--- config.mk ---
export PLATFORM = asap7
export DESIGN_NAME = dmem_arbiter
export DESIGN_NICKNAME = d
export VERILOG_FILES = /design/src/rtl/dmem_pkg.sv /design/src/rtl/dmem_arb_pick.sv /design/src/rtl/dmem_arbiter.sv
export SDC_FILE = /design/constraint.sdc
export NUM_CORES = 1
export LEC_CHECK = 0
export ABC_AREA = 1
export BUFFER_PORTS_ARGS = -buffer_cell BUFx4_ASAP7_75t_R
export CORE_ASPECT_RATIO = 0.75
export CORE_MARGIN = 3
export CORE_UTILIZATION = 51
export CORNER = TC
export DETAILED_ROUTE_END_ITERATION = 8
export PLACE_DENSITY_LB_ADDON = 0.05
export SLEW_MARGIN = 20
export SYNTH_ARGS = -nofsm -noshare
export SYNTH_HDL_FRONTEND = slang
export SYNTH_HIERARCHICAL = 1
export SYNTH_MINIMUM_KEEP_SIZE = 0
export SYNTH_SLANG_ARGS = --single-unit
--- constraint.sdc ---
# times in ps, capacitances in fF
create_clock -name clk -period 423 [get_ports clk]
set_input_delay 126.9 -clock clk [delete_from_list [all_inputs] [get_ports clk]]
set_output_delay 126.9 -clock clk [all_outputs]
set_load 5 [all_outputs]
--- src/rtl/dmem_pkg.sv ---
// Shared types and constants for the data-memory arbiter family.
// DMEM_ADDR_W/DMEM_DATA_W are the widest addr/data an arbiter instance may use.
package dmem_pkg;

    localparam int DMEM_ADDR_W = 32;
    localparam int DMEM_DATA_W = 32;
    localparam int STARVE_W    = 4;

    localparam logic [2:0] F3_B  = 3'b000;
    localparam logic [2:0] F3_H  = 3'b001;
    localparam logic [2:0] F3_W  = 3'b010;
    localparam logic [2:0] F3_BU = 3'b100;
    localparam logic [2:0] F3_HU = 3'b101;

    typedef enum logic {IDLE = 1'b0, ACCESS = 1'b1} state_e;
    typedef enum logic {OWN_C = 1'b0, OWN_D = 1'b1} owner_e;

    typedef struct packed {
        logic [DMEM_ADDR_W-1:0] addr;
        logic [DMEM_DATA_W-1:0] wdata;
        logic                   we;
        logic [2:0]             funct3;
        owner_e                 owner;
    } dmem_cmd_t;

    // Half-words must be 2-byte aligned, words 4-byte aligned; bytes never trap.
    function automatic logic misaligned(input logic [2:0] f3, input logic [1:0] a);
        logic r;
        case (f3)
            F3_H, F3_HU: r = a[0];
            F3_W:        r = (a != 2'b00);
            default:     r = 1'b0;
        endcase
        return r;
    endfunction

endpackage

--- src/rtl/dmem_arb_pick.sv ---
// Two-way winner selection: core has priority unless the DMA port has been
// passed over STARVE_LIMIT times in a row.
module dmem_arb_pick
    import dmem_pkg::*;
#(
    parameter int STARVE_LIMIT = 4
) (
    input  logic                c_valid,
    input  logic                d_valid,
    input  logic [STARVE_W-1:0] starve,
    output logic                pick_c,
    output logic                pick_d
);

    always_comb begin
        pick_d = d_valid && (!c_valid || (starve == STARVE_W'(STARVE_LIMIT)));
        pick_c = c_valid && !pick_d;
    end

endmodule

--- src/rtl/dmem_arbiter.sv ---
// Shares one data-memory port between core (C) and DMA/debug (D) requesters.
// Optional DMEM_ARB_MISALIGN_TRAP_EN adds c_rsp_err/d_rsp_err and suppresses misaligned accesses.
module dmem_arbiter
    import dmem_pkg::*;
#(
    parameter int ADDR_W       = 32,
    parameter int DATA_W       = 32,
    parameter int STARVE_LIMIT = 4
) (
    input  logic              clk,
    input  logic              rst_n,
    input  logic              c_valid,
    output logic              c_ready,
    input  logic [ADDR_W-1:0] c_addr,
    input  logic [DATA_W-1:0] c_wdata,
    input  logic              c_we,
    input  logic [2:0]        c_funct3,
    input  logic              d_valid,
    output logic              d_ready,
    input  logic [ADDR_W-1:0] d_addr,
    input  logic [DATA_W-1:0] d_wdata,
    input  logic              d_we,
    input  logic [2:0]        d_funct3,
    output logic              c_rsp_valid,
    output logic [DATA_W-1:0] c_rsp_rdata,
    output logic              d_rsp_valid,
    output logic [DATA_W-1:0] d_rsp_rdata,
`ifdef DMEM_ARB_MISALIGN_TRAP_EN
    output logic              c_rsp_err,
    output logic              d_rsp_err,
`endif
    output logic [ADDR_W-1:0] mem_addr,
    output logic [DATA_W-1:0] mem_write_data,
    output logic              mem_write,
    output logic              mem_read,
    output logic [2:0]        mem_funct3,
    input  logic [DATA_W-1:0] mem_read_data
);

    state_e              state;
    dmem_cmd_t           cmd;
    dmem_cmd_t           nxt;
    logic [STARVE_W-1:0] starve;
    logic                pick_c, pick_d;
    logic                misal;
    logic                wr_q, rd_q, trap_q;
    logic [DATA_W-1:0]   rsp_data;

    dmem_arb_pick #(.STARVE_LIMIT(STARVE_LIMIT)) u_pick (
        .c_valid (c_valid),
        .d_valid (d_valid),
        .starve  (starve),
        .pick_c  (pick_c),
        .pick_d  (pick_d)
    );

    assign c_ready = rst_n && (state == IDLE) && pick_c;
    assign d_ready = rst_n && (state == IDLE) && pick_d;

    always_comb begin
        nxt = '0;
        if (pick_d) begin
            nxt.addr   = DMEM_ADDR_W'(d_addr);
            nxt.wdata  = DMEM_DATA_W'(d_wdata);
            nxt.we     = d_we;
            nxt.funct3 = d_funct3;
            nxt.owner  = OWN_D;
        end else begin
            nxt.addr   = DMEM_ADDR_W'(c_addr);
            nxt.wdata  = DMEM_DATA_W'(c_wdata);
            nxt.we     = c_we;
            nxt.funct3 = c_funct3;
            nxt.owner  = OWN_C;
        end
    end

`ifdef DMEM_ARB_MISALIGN_TRAP_EN
    assign misal = misaligned(nxt.funct3, nxt.addr[1:0]);
`else
    assign misal = 1'b0;
`endif

    // Strobes are gated by rst_n so a reset raised inside ACCESS kills the
    // negedge write before the synchronous reset itself takes effect.
    assign mem_write      = wr_q && rst_n;
    assign mem_read       = rd_q && rst_n;
    assign mem_addr       = cmd.addr[ADDR_W-1:0];
    assign mem_write_data = cmd.wdata[DATA_W-1:0];
    assign mem_funct3     = cmd.funct3;
    assign rsp_data       = (cmd.we || trap_q) ? '0 : mem_read_data;

    always_ff @(posedge clk) begin
        if (!rst_n) begin
            state       <= IDLE;
            cmd         <= '0;
            starve      <= '0;
            wr_q        <= 1'b0;
            rd_q        <= 1'b0;
            trap_q      <= 1'b0;
            c_rsp_valid <= 1'b0;
            d_rsp_valid <= 1'b0;
            c_rsp_rdata <= '0;
            d_rsp_rdata <= '0;
        end else begin
            c_rsp_valid <= 1'b0;
            d_rsp_valid <= 1'b0;
            case (state)
                IDLE: begin
                    if (c_ready || d_ready) begin
                        cmd    <= nxt;
                        trap_q <= misal;
                        wr_q   <= nxt.we && !misal;
                        rd_q   <= !nxt.we && !misal;
                        state  <= ACCESS;
                    end
                    if (d_ready)
                        starve <= '0;
                    else if (c_ready && d_valid) begin
                        if (starve < STARVE_W'(STARVE_LIMIT))
                            starve <= starve + 1'b1;
                    end else if (!d_valid)
                        starve <= '0;
                end
                ACCESS: begin
                    wr_q  <= 1'b0;
                    rd_q  <= 1'b0;
                    state <= IDLE;
                    if (cmd.owner == OWN_D) begin
                        d_rsp_valid <= 1'b1;
                        d_rsp_rdata <= rsp_data;
                    end else begin
                        c_rsp_valid <= 1'b1;
                        c_rsp_rdata <= rsp_data;
                    end
                end
                default: state <= IDLE;
            endcase
        end
    end

`ifdef DMEM_ARB_MISALIGN_TRAP_EN
    always_ff @(posedge clk) begin
        if (!rst_n) begin
            c_rsp_err <= 1'b0;
            d_rsp_err <= 1'b0;
        end else begin
            c_rsp_err <= (state == ACCESS) && (cmd.owner == OWN_C) && trap_q;
            d_rsp_err <= (state == ACCESS) && (cmd.owner == OWN_D) && trap_q;
        end
    end
`endif

endmodule

==> qor.csv <==
metric,value,unit
# setup viols final,0,
worst-case reg-to-reg path depth,10,
Comb pwr share,24.4,%
Starting DRT DRC Count,154,
row cnt,44,
Critical Path Sink Type,primary output,
Highest Clock Rate,2.46,GHz
worst hold path type,flop to flop,
CTS root buf,BUFx4,
reg-to-reg startpoint,starve[0],
Worst Skew,4.22,ps
DRC errors left,0,
CTS tree,built,
Avg WL per Cell,2.58,microns
DR WL M3,1140,microns
Clock Pin Slew Worst Setup and Hold Paths,16,ps
compound-cell area share of the yosys netlist,33.8,%
largest family of logic cells by synthesized area,compound AO/OA/AOI/OAI gates,
Post-Synthesis Cell Area,103,sq um
WL M4,542,microns
Final Hold Viols,0,
"most common cell after layout, fill and taps aside",BUFx4,
Final nets,1267,
Initial Util,53.0,%
Final Critical Period,406,ps
WP data required,296,ps
"commonest non-fill, non-tap cells in the layout","308 x BUFx4, 143 x INVx1, 141 x DFFHQNx1",
post-DP HPWL,2440,microns
Longest Clk Path Bufs,2,
RSZ-0062 raised after global routing,no,
critical path class,flop to primary output,
H-tree depth,4,
global route overflow,0,
Relative slew margins,28.7,%
CP max-delay cell,DFFHQNx1,
crit-path most repeated cell,NOR2x1,
worst ir drop on vdd,3.69,mV
final period utilization,96.1,%
Worst Hold End,rd_q,
die area,409,sq um
switching share of power,28.6,%
Pleak,141,nW
fin area,135,sq um
Detail Route Antenna Nets,0,
n_diodes,0,
R2R setup slack,85,ps
clock network fraction of total power,35.4,%
fin cells,1196,
Vias/cell,6.61,
Sequential Power Share,40.3,%
TritonCTS buffer count,17,
CTS hold repair buffers,0,
# port buffers,308,
top cell family by delay on the critical path,buffers and inverters,
Via Count,7905,
Synth cell types,24,
crit-path max FO,3,
fraction of layout cells with a size suffix above 1,58.3,%
"Seq/Total Area, Yosys",40.3,%
final WL,3090,microns
"Critical Path, Cell by Cell","INVx2, BUFx3, NOR2x1, NAND2x1, AOI21x1, INVx3, NOR2x1, BUFx4",
Setup TNS Final,0,ps
Synthesis Warnings,33,
area post-placement,129,sq um
internal power,791,uW
Die Span Y,18.3,microns
vias in the first global route,7472,
first-pass GRT wire length,4510,microns
fill cell count,1060,
synthesized instance count,876,
DRT M2 WL,1040,microns
Synth Area per Inst,0.117,sq um
Die Wd,22.4,microns
worst-margin pin slew,228,ps
# placed instances,1156,
Pre-antenna DRT Iters,4,
#FFs+latches synth,142,
Worst Path Buf+Inv,4,
simple-gate share of the synthesized area,9.63,%
largest net degree at the start of global routing,72,
post-layout util,69.6,%
Final Max Slew Viols,0,
Core ar.,194,sq um
Critical R2R Capture,mem_write_data[2],
RePlAce Congestion,0.559,
XOR/XNOR Fraction of Synth Area,0.312,%
arrival time at the worst endpoint,280,ps
Psw,318,uW
CTS sink count,142,
outcome,"finished, final reports clean",
syn nets,1048,
Max-cap violations,0,
worst hold path stage count,1,
post-synthesis adder-cell area fraction,0,%
"Clk Latency, worst-skew pair",83,ps
global-route usage over all layers,8.86,%
hold path start,rd_q,
Area Overhead vs Synth,31.3,%
# IOs,309,
max incr delay on CP,57,ps
PwrDens,8230,mW/mm^2
Startpoint Class,flop,
stage by stage:
step | power, mW | setup slack [ps] | hold slack, ps
detailed placement | 0.731 | 33.5 | 60.9
floorplan | 0.642 | 51.6 | 58.2
global placement | 0.731 | 33.8 | 60.3
finish | 1.11 | 16.5 | 60.6
CTS | 1.12 | 8.16 | 61.2
global route | 1.14 | 1.11 | 62.1
power by group through the flow:
stage,Combinational (mW),Clock [mW],Sequential (mW)
after global routing,0.282,0.408,0.447
after CTS,0.273,0.395,0.447
after global placement,0.271,0,0.460
after floorplan,0.186,0,0.457
final,0.270,0.392,0.447
after detailed placement,0.271,0,0.460
synth_stat cells:
| library cell | instances | area share [%] |
|---|---|---|
| INVx1 | 147 | 6.3 |
| DFFHQNx1 | 142 | 40 |
| OA21x2 | 140 | 14 |
| AO21x1 | 130 | 11 |
| BUFx2 | 124 | 8.8 |
| AND2x2 | 71 | 6.0 |
| OA211x2 | 56 | 6.4 |
| AOI21x1 | 13 | 1.5 |
| NOR2x1 | 12 | 1.0 |
| NAND2x1 | 9 | 0.77 |
| INVx2 | 5 | 0.28 |
| OAI21x1 | 5 | 0.57 |
| NAND3x1 | 4 | 0.62 |
| BUFx3 | 3 | 0.26 |
| AOI211x1 | 2 | 0.34 |
| BUFx4f | 2 | 0.23 |
| NAND2x2 | 2 | 0.28 |
| NOR2x2 | 2 | 0.28 |
| NOR3x1 | 2 | 0.31 |
| AO32x1 | 1 | 0.11 |
| INVx3 | 1 | 0.071 |
| NAND3x2 | 1 | 0.28 |
| XNOR2x2 | 1 | 0.16 |
| XOR2x2 | 1 | 0.16 |
cell type report:
type                            count  area (sq um)  area share [%]
Inverter                          153          6.85            5.08
Multi-Input combinational cell    452          45.0            33.4
Tap cell                           88          2.57            1.90
Clock buffer                       20          4.04            3.00
Clock inverter                     12          1.44            1.07
Sequential cell                   142          41.4            30.7
Timing Repair Buffer              329          33.5            24.9
what timing repair did:
item	CTS	global route
endpoints found under the setup margin	2	2
pin swaps	1	0
setup buffers	7	1
gates resized for setup	3	2
state kept, by name (all words and copies together) (netlist names):
register,cells
wr_q,1
starve,4
mem_write_data,32
c_rsp_rdata,32
rd_q,1
d_rsp_rdata,32
c_rsp_valid,1
mem_funct3,3
d_rsp_valid,1
cmd,2
state,1
mem_addr,32
cells by family after synthesis:
group	Yosys count
buffers and inverters	282
and+or+nand+nor	103
xor gates and xnor gates	2
AOI/OAI and AO/OA	347
DFF	142
how the worst max path moves through the flow:
| stage | start | to | slack, ps | cells past startpoint |
|---|---|---|---|---|
| finish | starve[0] | d_ready | 17 | 8 |
| global route | starve[0] | d_ready | 1 | 8 |
| CTS | starve[1] | c_ready | 8 | 8 |
| detailed placement | c_valid | c_ready | 34 | 6 |
| global placement | c_valid | c_ready | 34 | 6 |
| floorplan | d_valid | d_ready | 52 | 6 |
layer usage:
metal,up-vias,track usage [%]
M4,207,7.94
M2,3978,16.5
M1,3208,-
M7,-,0
M5,2,6.32
M6,0,0
M3,510,13.7
No activity file was read; power rests on OpenSTA's default activity.
